<file path="src/rtl/rr_arb_mux_if.sv">
`default_nettype none
// ============================================================================
// Module   : rr_arb_mux_if
// Purpose  : Bundles the N input valid/ready channels and the single merged
//            output channel of rr_arb_mux.
//            N = 2**SEL_BITS input channels.
// Signals  : in_data   [N-1:0][DATA_BITS-1:0]  per-channel data
//            in_valid  [N-1:0]                 per-channel valid
//            in_ready  [N-1:0]                 per-channel ready (one-hot or 0)
//            out_data  [DATA_BITS-1:0]         merged data
//            out_sel   [SEL_BITS-1:0]          source channel of out_data
//            out_valid                         merged valid
//            out_ready                         downstream ready
// Modports : master - drives inputs and consumes the output (producer/sink side)
//            slave  - the arbitrating multiplexer itself
// Revision : 1.0 - initial release
// ============================================================================
interface rr_arb_mux_if #(
    parameter int DATA_BITS = 8,
    parameter int SEL_BITS  = 2
);
    localparam int N = 2 ** SEL_BITS;

    logic [N-1:0][DATA_BITS-1:0] in_data;
    logic [N-1:0]                in_valid;
    logic [N-1:0]                in_ready;
    logic [DATA_BITS-1:0]        out_data;
    logic [SEL_BITS-1:0]         out_sel;
    logic                        out_valid;
    logic                        out_ready;

    modport master (
        output in_data,
        output in_valid,
        output out_ready,
        input  in_ready,
        input  out_data,
        input  out_sel,
        input  out_valid
    );

    modport slave (
        input  in_data,
        input  in_valid,
        input  out_ready,
        output in_ready,
        output out_data,
        output out_sel,
        output out_valid
    );
endinterface
`default_nettype wire

</file>
<file path="src/rtl/rr_arb_mux.sv">
`default_nettype none
// ============================================================================
// Module   : rr_arb_mux
// Purpose  : Registered round-robin arbitrating multiplexer. Merges
//            N = 2**SEL_BITS valid/ready input channels onto one registered
//            output slot and tags every word with its source index so a
//            downstream demultiplexer can route responses back.
// Ports    : clk    - single clock, rising edge
//            rst_n  - asynchronous assert, active-low reset
//            bus    - rr_arb_mux_if.slave (in_data/in_valid/in_ready,
//                     out_data/out_sel/out_valid/out_ready)
// Revision : 1.0 - initial release
// ============================================================================
module rr_arb_mux #(
    parameter int DATA_BITS = 8,
    parameter int SEL_BITS  = 2
) (
    input  wire logic        clk,
    input  wire logic        rst_n,
    rr_arb_mux_if.slave      bus
);
    localparam int N = 2 ** SEL_BITS;

    // Output slot and arbitration pointer.
    logic [DATA_BITS-1:0] r_out_data;
    logic [SEL_BITS-1:0]  r_out_sel;
    logic                 r_out_valid;
    logic [SEL_BITS-1:0]  r_ptr;

    logic                 w_load;
    logic                 w_any;
    logic [SEL_BITS-1:0]  w_grant;
    logic [N-1:0]         w_ready;

    // The slot can take a word when it is empty or being drained this cycle,
    // which gives full throughput with a single register stage.
    assign w_load = ~r_out_valid | bus.out_ready;
    assign w_any  = |bus.in_valid;

    // Rotating priority search: start at r_ptr and walk upward modulo N.
    // The index arithmetic is SEL_BITS wide, so the wrap is free.
    always_comb begin : p_arb
        logic                found;
        logic [SEL_BITS-1:0] idx;
        w_grant = r_ptr;
        found   = 1'b0;
        idx     = r_ptr;
        for (int i = 0; i < N; i++) begin
            idx = r_ptr + SEL_BITS'(i);
            if (!found && bus.in_valid[idx]) begin
                w_grant = idx;
                found   = 1'b1;
            end
        end
    end

    // Only the granted channel sees ready, and only if it is actually valid
    // (w_any guarantees the search found a valid index).
    always_comb begin : p_ready
        w_ready = '0;
        if (w_load && w_any) begin
            w_ready[w_grant] = 1'b1;
        end
    end

    always_ff @(posedge clk or negedge rst_n) begin : p_slot
        if (!rst_n) begin
            r_out_data  <= '0;
            r_out_sel   <= '0;
            r_out_valid <= 1'b0;
            r_ptr       <= '0;
        end else if (w_load) begin
            if (w_any) begin
                r_out_data  <= bus.in_data[w_grant];
                r_out_sel   <= w_grant;
                r_out_valid <= 1'b1;
                r_ptr       <= w_grant + SEL_BITS'(1);
            end else begin
                // Slot drained with nothing to refill: data/sel keep their
                // last values, the pointer stays where it was.
                r_out_valid <= 1'b0;
            end
        end
    end

    assign bus.in_ready  = w_ready;
    assign bus.out_data  = r_out_data;
    assign bus.out_sel   = r_out_sel;
    assign bus.out_valid = r_out_valid;

endmodule
`default_nettype wire
</file>
<file path="src/flat_wrapper.sv">
// flat-port wrapper written by rule: the top's interface ports become plain ports
module rr_arb_mux_flat 
#(
    parameter int DATA_BITS = 8,
    parameter int SEL_BITS  = 2
)
  (clk, rst_n, bus_in_data, bus_in_valid, bus_out_ready, bus_in_ready, bus_out_data, bus_out_sel, bus_out_valid);
  rr_arb_mux_if #(.DATA_BITS(DATA_BITS), .SEL_BITS(SEL_BITS)) bus_i ();
  input  wire logic clk;
  input  wire logic rst_n;
  input wire logic [$bits(bus_i.in_data)-1:0] bus_in_data;
  input wire logic [$bits(bus_i.in_valid)-1:0] bus_in_valid;
  input wire logic [$bits(bus_i.out_ready)-1:0] bus_out_ready;
  output wire logic [$bits(bus_i.in_ready)-1:0] bus_in_ready;
  output wire logic [$bits(bus_i.out_data)-1:0] bus_out_data;
  output wire logic [$bits(bus_i.out_sel)-1:0] bus_out_sel;
  output wire logic [$bits(bus_i.out_valid)-1:0] bus_out_valid;
  assign bus_i.in_data = bus_in_data;
  assign bus_i.in_valid = bus_in_valid;
  assign bus_i.out_ready = bus_out_ready;
  assign bus_in_ready = bus_i.in_ready;
  assign bus_out_data = bus_i.out_data;
  assign bus_out_sel = bus_i.out_sel;
  assign bus_out_valid = bus_i.out_valid;
  rr_arb_mux #(.DATA_BITS(DATA_BITS), .SEL_BITS(SEL_BITS)) u_core (.clk(clk), .rst_n(rst_n), .bus(bus_i));
endmodule
</file>
<file path="config.mk">
export PLATFORM = ihp-sg13g2
export DESIGN_NAME = rr_arb_mux_flat
export DESIGN_NICKNAME = d
export VERILOG_FILES = /design/src/rtl/rr_arb_mux_if.sv /design/src/rtl/rr_arb_mux.sv /design/src/flat_wrapper.sv
export SDC_FILE = /design/constraint.sdc
export NUM_CORES = 1
export LEC_CHECK = 0
export BUFFER_PORTS_ARGS = -buffer_cell sg13g2_buf_2
export CAP_MARGIN = 15
export CORE_AREA = 22 22 94 97
export CTS_CLUSTER_DIAMETER = 60
export DETAILED_ROUTE_END_ITERATION = 10
export DIE_AREA = 0 0 116 119
export GPL_ROUTABILITY_DRIVEN = 0
export GPL_TIMING_DRIVEN = 0
export PLACE_DENSITY_LB_ADDON = 0.15
export SKIP_CTS_REPAIR_TIMING = 1
export SYNTH_ARGS = -nofsm -noshare
export SYNTH_HDL_FRONTEND = slang
export SYNTH_SLANG_ARGS = --single-unit
export TNS_END_PERCENT = 10
</file>
<file path="constraint.sdc">
create_clock -name clk -period 1.4 [get_ports clk]
set_clock_uncertainty 0.1 [all_clocks]
set_input_delay 0.21 -clock clk [delete_from_list [all_inputs] [get_ports clk]]
set_output_delay 0.21 -clock clk [all_outputs]
set_load 0.01 [all_outputs]
</file>
==> metrics.md, run 1 <==
| Metric | Value |
|---|---|
| Post-route DRC violation count | 0 |
| Final wirelength | 5.93 mm |
| GRT Metal3 Usage | 0.0863 |
| GR Util Metal4 | 0 |
| TAP cells | 0 |
| Global-route wire length before repair | 8.52 mm |
| Initial antenna violation count | 0 |
| Crit path max-delay family | simple AND/OR/NAND/NOR gates |
| Flop-to-flop setup slack | 0.05 ns |
| IO Port Bufs | 53 |
| Main synth FF type | dfrbpq_1 |
| Drt pass-1 iters | 6 |
| Leak | 164 nW |
| Final count of hold timing violations | 0 |
| Startpoint Class | flop |
| Initial Util | 0.387 |
| Worst hold path type | in2reg |
| Syn-to-layout area delta | 42.7% |
| CTS tree | built |
| Worst skew pair latency | 0.17 ns |
| CP Cell Sequence | or3_1, and4_2, buf_8, buf_16, buf_8, nor2_2, nor2_1, buf_2 |
| Die W | 116 µm |
| CTS Sinks | 13 |
| Seq/Total Area, Yosys | 0.320 |
| Failing checks | negative setup slack |
| Post-synthesis cell area | 0.00199 mm² |
| Final ANT Viol Nets | 0 |
| Most frequent cells in the layout | buf_2 (54), o21ai_1 (24), buf_1 (17), nand3_1 (16), dfrbpq_1 (11) |
| DR vias/cell | 5.76 |
| All-Layer GR Usage | 0.0568 |
| H-tree depth | 1 |
| Metal4 Wirelength | 191 µm |
| Worst vdd ir | 5.02 mV |
| Inserted Clock Buffers | 3 |
| Final Critical Period | 1.48 ns |
| Critical path class | reg2out |
| Number of inserted diodes | 0 |
| Clk pin slew, worst setup/hold paths | 0.05 ns |
| Largest net degree at the start of global routing | 9 |
| Metal2 Wirelength | 3.15 mm |
| # Max-Cap Violations | 0 |
| Status | complete, but fails checks |
| Share of cells above drive strength 1 | 0.407 |
| Fin worst setup slack | -0.0808 ns |
| Post-synth top area share | 0.320 |
| Final net count | 256 |
| Root Buffer | buf_4 |
| Hold Worst Slack | 0.148 ns |
| CP max stage delay | 0.22 ns |
| DP HPWL | 4.85 mm |
| DR WL Metal3 | 2.59 mm |
| Syn Inst Count | 135 |
| Die area | 0.0138 mm² |
| Crit Path Max Fanout | 8 |
| Max-fanout violation count | 0 |
| Post-synthesis net count | 174 |
| # setup viols final | 4 |
| Crit-path most repeated cell | buf_8 |
| PD cells | 664 mW/mm² |
| Area contributors post-synth | dfrbpq_1 (32%), o21ai_1 (11%), buf_8 (8.3%) |
| Unrepaired setup endpoints after global routing | yes |
| Total number of vias | 1244 |
| Die H | 119 µm |
| Commonest non-fill, non-tap cell in the layout | buf_2 |
| Synth warn | 1 |
| CP arrival | 1.17 ns |
| Buffer and inverter count on the worst path | 4 |
| Max transition margin | 0.900 |
| Clock Path Buffers | 2 |
| Row count | 19 |
| Worst path required time | 1.09 ns |
| Slew at the pin with the worst max-slew slack | 0.251 ns |
| Crit end category | output port |
| Number of global-route vias before repair | 1266 |
| CP max stage cell | dfrbpq_2 |
| Overall power | 1.89 mW |
| Yosys top cell by area | dfrbpq_1 |
| Post-route clock period utilization | 1.06 |
| Mean cell area of the mapped netlist | 14.7 µm² |
| Iteration-0 DRC Markers | 59 |
| FMAX | 0.675 GHz |
| WL/cell | 27.5 µm |
| Yosys reg bits | 13 |
| Busiest grt layer | Metal2 |
| Global route overflow | 0 |
| Netlist cell types | 26 |
| Core footprint | 0.00514 mm² |
| GR Metal2 Demand/Resource | 0.150 |
| Ports | 54 |
| Fin. max-slew vios | 0 |
[flip-flops by register name, indices dropped and copies added, names as in the netlist]
register	cells
u_core.r_ptr	2
u_core.bus.out_data	8
u_core.bus.out_valid	1
u_core.bus.out_sel	2
[cell families after synthesis]
group           count (synthesis)  share of synthesized area
simple gates                   62                      0.306
compound gates                 42                      0.218
buf+inv                        17                      0.149
flops                          13                      0.320
xor+xnor                        1                    0.00729
[where the power goes]
part / total (mW) / switching [mW] / internal, mW
clock: 0.165 / 0.0833 / 0.0813
sequential: 0.766 / 0.0573 / 0.709
combinational: 0.954 / 0.440 / 0.514
total: 1.89 / 0.580 / 1.30
[layer usage]
layer,part of all wire,vias to the layer above
Metal1,-,664
Metal5,0,-
Metal4,0.032,0
Metal3,0.44,27
Metal2,0.53,553
[synthesized netlist by cell type, drive strengths merged, types with 4 or more instances]
cell type  count
and2           8
o21ai         24
inv            5
buf           12
nor2           7
dfrbpq        13
a21oi          9
nor2b          5
nand2          4
or3            9
nand3         16
a221oi         8
[cell type report]
class                           count  area (µm²)
Inverter                            5        29.0
Multi-Input combinational cell    105        1070
Timing Repair Buffer               77         780
Clock inverter                      1        5.44
Clock buffer                        3        43.5
Fill cell                         313        2300
Sequential cell                    13         640
Buffer                             12         269
[worst register-to-register path: stages (launching register included)]
cell and delay [ns]:
dfrbpq_2 0.21, buf_1 0.07, nand2b_1 0.09, a21oi_2 0.20, buf_8 0.14, buf_4 0.11
o21ai_1 0.07, a221oi_1 0.13, or3_1 0.11
[final timing paths]
check                                                       start                                 end  cells past startpoint
worst max-delay path                  u_core.r_ptr[1]$_DFFE_PN0P_                     bus_in_ready[2]                      8
worst min-delay path                                bus_out_ready    u_core.bus.out_valid$_DFFE_PN0P_                      3
worst max register to register        u_core.r_ptr[0]$_DFFE_PN0P_  u_core.bus.out_data[6]$_DFFE_PN0P_                      8
max in group asynchronous                                   rst_n  u_core.bus.out_data[0]$_DFFE_PN0P_                      2
min in group asynchronous                                   rst_n  u_core.bus.out_data[7]$_DFFE_PN0P_                      2
worst min register to register  u_core.bus.out_sel[0]$_DFFE_PN0P_   u_core.bus.out_sel[0]$_DFFE_PN0P_                      2
[through the flow]
stage,TNS (ns),utilization,std cells,cell area (µm²),worst slack (ns)
floorplan,0,-,135,1990,0.235
global placement,0,0.481,188,2470,0.0133
detailed placement,-2.83,0.495,198,2540,-0.346
CTS,-2.48,0.505,202,2590,-0.425
global route,-0.610,0.553,216,2840,-0.159
finish,-0.225,0.553,216,2840,-0.0808
Power figures use the tool's default switching activity.
==> run 2, diff against run 1 <==
Settings changed: CORE_AREA 22 22 94 97 to 22 22 87 90, DIE_AREA 0 0 116 119 to 0 0 109 112, REMOVE_ABC_BUFFERS from default to 1, SETUP_SLACK_MARGIN from default to 0.3.
==> run 2 against run 1 <==
Compared with the run above:
- the flow now finishes without violations
- die area shrank 12%
- sequential power is 0.5% higher
- largest power group unchanged
- sequential share of layout area up 1.4 points
- power fell by 4.1%
- flip-flop and latch count unchanged
- count of clock-buffer cells in the layout unchanged
- setup slack gained 0.089 ns
- largest cell class unchanged
==> metrics.md, run 2 (synthesized netlist as in run 1, its figures left out) <==
| Metric | Value |
|---|---|
| DP HPWL | 4.74 mm |
| Row count | 17 |
| GRT Metal3 Usage | 0.0949 |
| CP max stage delay | 0.25 ns |
| Fin cells | 211 |
| Die W | 109 µm |
| Max-fanout violation count | 0 |
| Clock Path Buffers | 2 |
| Leak | 113 nW |
| CTS Sinks | 13 |
| Most frequent cells in the layout | buf_2 (61), o21ai_1 (24), nand3_1 (16), buf_1 (16), dfrbpq_1 (11) |
| IO Port Bufs | 53 |
| Worst flop-to-flop path endpoint | u_core.bus.out_data[5]$_DFFE_PN0P_ |
| Fill count | 227 |
| GR Metal2 Demand/Resource | 0.168 |
| Flop-to-flop setup slack | 0.03 ns |
| Clk pin slew, worst setup/hold paths | 0.09 ns |
| Status | finished clean |
| Post-route clock period utilization | 0.994 |
| Share of cells above drive strength 1 | 0.412 |
| Sequential cell area | 640 µm² |
| Initial antenna violation count | 0 |
| Final ANT Viol Nets | 0 |
| Cell Area, Placed | 0.00232 mm² |
| CP Cell Sequence | or3_1, nand4_1, buf_4, buf_16, nand2_2, nor2_2, buf_2 |
| H-tree depth | 1 |
| Fin. max-slew vios | 0 |
| Global route overflow | 0 |
| Die H | 112 µm |
| CTS tree | built |
| Core footprint | 0.00416 mm² |
| Number of global-route vias before repair | 1190 |
| Worst vdd ir | 5.91 mV |
| Finished Cell Area | 0.00267 mm² |
| Unrepaired setup endpoints after global routing | yes |
| Hold Path Depth | 3 |
| Final net count | 251 |
| DR vias/cell | 6.24 |
| Final Critical Period | 1.39 ns |
| Max transition margin | 0.900 |
| DP Cell Count | 192 |
| Worst hold path type | in2reg |
| Hold endpoint | u_core.bus.out_valid$_DFFE_PN0P_ |
| Crit path max-delay family | simple AND/OR/NAND/NOR gates |
| TAP cells | 0 |
| Buffer and inverter count on the worst path | 3 |
| Worst skew pair latency | 0.18 ns |
| FMAX | 0.718 GHz |
| GR Util Metal4 | 0 |
| CP max stage cell | dfrbpq_2 |
| Post-route DRC violation count | 0 |
| Hold_sp | bus_out_ready |
| Crit end category | output port |
| Final wirelength | 6.15 mm |
| Multi-input gate area | 0.00109 mm² |
| Total number of vias | 1316 |
| Commonest non-fill, non-tap cell in the layout | buf_2 |
| Die area | 0.0122 mm² |
| Busiest grt layer | Metal2 |
| Overall power | 1.81 mW |
| WL/cell | 29.1 µm |
| Critical path class | reg2out |
| Ports | 54 |
| Worst path required time | 1.09 ns |
| Global-route wire length before repair | 8.32 mm |
| Root Buffer | buf_2 |
| Inserted Clock Buffers | 3 |
| Number of inserted diodes | 0 |
| Largest net degree at the start of global routing | 9 |
| Startpoint Class | flop |
| Max reg flops | 8 |
| Iteration-0 DRC Markers | 111 |
| Worst reg2reg path startpoint | u_core.r_ptr[1]$_DFFE_PN0P_ |
| Syn-to-layout area delta | 34.2% |
| All-Layer GR Usage | 0.0631 |
| Cells on worst reg2reg path | 8 |
| PD cells | 677 mW/mm² |
| Crit Path Max Fanout | 7 |
| # Max-Cap Violations | 0 |
| Slew at the pin with the worst max-slew slack | 0.250 ns |
| Initial Util | 0.478 |
| Drt pass-1 iters | 4 |
| Final core occ | 0.641 |
| Final count of hold timing violations | 0 |
| CP arrival | 1.08 ns |
| # setup viols final | 0 |
run 2: power breakdown:
| part | switching (mW) | internal, mW | total (mW) |
|---|---|---|---|
| combinational | 0.450 | 0.457 | 0.906 |
| sequential | 0.0662 | 0.704 | 0.770 |
| clock | 0.0846 | 0.0456 | 0.130 |
run 2: how the worst max path moves through the flow:
stage / from / slack [ns] / depth (start not counted) / to
CTS: u_core.r_ptr[1]$_DFFE_PN0P_ / -0.45 / 7 / bus_in_ready[3]
global route: u_core.r_ptr[0]$_DFFE_PN0P_ / -0.06 / 6 / bus_in_ready[0]
finish: u_core.r_ptr[1]$_DFFE_PN0P_ / 0.008 / 7 / bus_in_ready[0]
detailed placement: bus_in_valid[3] / -0.25 / 8 / u_core.bus.out_data[5]$_DFFE_PN0P_
floorplan: u_core.r_ptr[1]$_DFFE_PN0P_ / 0.02 / 5 / u_core.bus.out_data[0]$_DFFE_PN0P_
global placement: bus_in_valid[0] / -0.41 / 6 / bus_in_ready[1]
run 2: final cells by class:
cell class | count | share of cell area
multi-input cells | 105 | 0.406
repair buffers | 84 | 0.332
flip-flops and latches | 13 | 0.240
clock buffers | 3 | 0.0102
inverters | 5 | 0.0102
clock inverters | 1 | 0.00204
run 2: worst register-to-register path, stage delays in order (launching register included):
cell      delay [ns]
dfrbpq_2        0.25
nand3b_1        0.11
nand4_1         0.11
buf_4           0.13
buf_16          0.07
buf_2           0.10
nand3_1         0.09
a221oi_1        0.16
or3_1           0.13
run 2: per-stage QoR:
step / worst slack, ns / TNS (ns) / hold WS, ns
5_1_grt: -0.0577 / -0.220 / 0.139
4_1_cts: -0.447 / -3.21 / 0.127
6_report: 0.00773 / 0 / 0.129
3_3_place_gp: -0.414 / -4.27 / 0.173
3_5_place_dp: -0.252 / -2.75 / 0.183
2_1_floorplan: 0.0175 / 0 / 0.188
run 2: metal layers:
metal / wire length [µm] / part of all wire / up-vias
Metal4: 355 / 0.058 / 2
Metal3: 2670 / 0.43 / 65
Metal1: - / - / 649
Metal2: 3120 / 0.51 / 600
Metal5: 6 / 0.00098 / -
==> run 3, diff against run 2 <==
Settings changed: CORE_AREA 22 22 87 90 to 22 22 85 88, DIE_AREA 0 0 109 112 to 0 0 107 110.
Clock period 1.4 ns to 1.78 ns, I/O delays scaled along.
==> run 3 against run 2 <==
Compared with the run above:
- combinational power decreased by 28%
- worst hold slack improved by 0.066 ns
- clock power decreased by 26%
- cell count unchanged
- non-clock buffer count unchanged
- largest power group unchanged
- flip-flop and latch count unchanged
- largest cell class unchanged
- sequential power decreased by 22%
==> metrics.md, run 3 (synthesized netlist as in run 1, its figures left out) <==
| Metric | Value |
|---|---|
| Status | finished clean |
| DR WL Metal3 | 2.69 mm |
| Die area | 0.0118 mm² |
| Number of inserted diodes | 0 |
| Core footprint | 0.00404 mm² |
| Row count | 17 |
| Final wirelength | 5.71 mm |
| Post-route clock period utilization | 0.802 |
| Ports | 54 |
| Critical path class | reg2out |
| Flop-to-flop setup slack | 0.35 ns |
| Drt pass-1 iters | 4 |
| Worst setup startpoint | u_core.r_ptr[0]$_DFFE_PN0P_ |
| NetSw | 0.448 mW |
| WL/cell | 27.1 µm |
| Leak | 112 nW |
| Multi-input gate area | 0.00109 mm² |
| Max transition margin | 0.895 |
| Crit path to | bus_in_ready[0] |
| Highest metal used | Metal4 |
| IO Port Bufs | 53 |
| Cells on worst reg2reg path | 7 |
| Iteration-0 DRC Markers | 119 |
| Commonest non-fill, non-tap cell in the layout | buf_2 |
| H-tree depth | 1 |
| Worst path required time | 1.41 ns |
| Worst reg2reg path startpoint | u_core.r_ptr[0]$_DFFE_PN0P_ |
| Flop pwr share | 0.445 |
| CP arrival | 1.06 ns |
| Startpoint Class | flop |
| CP max stage delay | 0.24 ns |
| Internal | 0.908 mW |
| Die H | 110 µm |
| Clk pin slew, worst setup/hold paths | 0.08 ns |
| # setup viols final | 0 |
| Crit end category | output port |
| Metal4 Wirelength | 210 µm |
| Comb pwr share | 0.484 |
| Worst skew pair latency | 0.18 ns |
| Fin worst setup slack | 0.352 ns |
| Final Critical Period | 1.43 ns |
| Syn-to-layout area delta | 29.6% |
| Worst flop-to-flop path endpoint | u_core.bus.out_data[3]$_DFFE_PN0P_ |
| Max reg flops | 8 |
| Root Buffer | buf_2 |
| CTS Sinks | 13 |
| Final count of hold timing violations | 0 |
| Most frequent cells in the layout | buf_2 (57), o21ai_1 (24), buf_1 (24), nand3_1 (16), dfrbpq_1 (11) |
| CP max stage cell | dfrbpq_2 |
| Clk network pwr share | 0.071 |
| Number of global-route vias before repair | 1293 |
| Share of cells above drive strength 1 | 0.384 |
| Initial Util | 0.493 |
| Post-route DRC violation count | 0 |
| Fin. max-slew vios | 0 |
| CTS tree | built |
| Metal2 Wirelength | 2.81 mm |
| Worst hold path type | in2reg |
| Global route overflow | 0 |
| Final ANT Viol Nets | 0 |
| DR vias/cell | 6.16 |
| Total number of vias | 1300 |
| TAP cells | 0 |
| PD cells | 525 mW/mm² |
| Worst vdd ir | 5.08 mV |
| Setup WS pre-CTS | 0.0972 ns |
| Crit Path Max Fanout | 6 |
| Max-fanout violation count | 0 |
| Initial antenna violation count | 0 |
| Final net count | 251 |
| # Max-Cap Violations | 0 |
| Inserted Clock Buffers | 3 |
| Sequential cell area | 640 µm² |
| Slew at the pin with the worst max-slew slack | 0.264 ns |
| Clock Path Buffers | 2 |
| DP HPWL | 4.49 mm |
| Global-route wire length before repair | 8.62 mm |
| All-Layer GR Usage | 0.0676 |
| Sw frac | 0.330 |
| Largest net degree at the start of global routing | 9 |
| FMAX | 0.700 GHz |
| CP Cell Sequence | nor2b_2, o21ai_1, buf_4, nand2_2, nor2_2, buf_2 |
| Die W | 107 µm |
| Hold Worst Slack | 0.195 ns |
| Unrepaired setup endpoints after global routing | yes |
| Fill count | 210 |
==> run 3: cell count changes in the layout (fill, tap and decap cells not counted) <==
cell | previous run | this run
buf_4 | 4 | 2
buf_16 | 2 | 0
buf_2 | 61 | 57
buf_1 | 16 | 24
nor2_1 | 2 | 0
nor2_2 | 5 | 7
==> run 3: layer usage <==
layer   up-vias  GRT usage
Metal1      652          -
Metal2      604      0.157
Metal3       44      0.112
Metal4        0    0.00572
Metal5        -          0
==> run 3: worst min-delay path by stage <==
| stage | from | to | slack, ns | cells past startpoint |
|---|---|---|---|---|
| floorplan | u_core.bus.out_sel[1]$_DFFE_PN0P_ | u_core.bus.out_sel[1]$_DFFE_PN0P_ | 0.19 | 2 |
| global placement | u_core.bus.out_sel[1]$_DFFE_PN0P_ | u_core.bus.out_sel[1]$_DFFE_PN0P_ | 0.17 | 2 |
| detailed placement | u_core.bus.out_sel[1]$_DFFE_PN0P_ | u_core.bus.out_sel[1]$_DFFE_PN0P_ | 0.18 | 2 |
| CTS | bus_out_ready | u_core.bus.out_valid$_DFFE_PN0P_ | 0.18 | 3 |
| global route | bus_out_ready | u_core.bus.out_valid$_DFFE_PN0P_ | 0.21 | 3 |
| finish | bus_out_ready | u_core.bus.out_valid$_DFFE_PN0P_ | 0.19 | 3 |
==> run 3: stage by stage <==
stage               area (µm²)  utilization  instances  total power, mW  setup TNS [ns]
finish                    2580        0.639        211             1.36               0
global route              2580        0.639        211             1.44               0
CTS                       2350        0.582        196             1.25               0
detailed placement        2320        0.574        192             1.16               0
global placement          2200        0.545        176             1.11          -0.360
floorplan                 1720            -        123            0.913               0
==> run 3: cell type report <==
class                           count  area share
Clock buffer                        3      0.0105
Clock inverter                      1     0.00211
Inverter                            5      0.0105
Multi-Input combinational cell    105       0.423
Sequential cell                    13       0.248
Timing Repair Buffer               84       0.305
==> run 3: power groups by stage <==
stage	combinational (mW)	clock, mW	sequential (mW)
finish	0.656	0.0967	0.603
global route	0.713	0.110	0.615
CTS	0.552	0.101	0.599
detailed placement	0.553	0	0.606
global placement	0.509	0	0.604
floorplan	0.294	0	0.619
==> run 3: critical path: cells and delay by family, from the launching register on <==
family	cells	cell delay (ns)
buffers and inverters	2	0.25
AOI/OAI and AO/OA	1	0.19
and+or+nand+nor	3	0.20
DFF	1	0.24
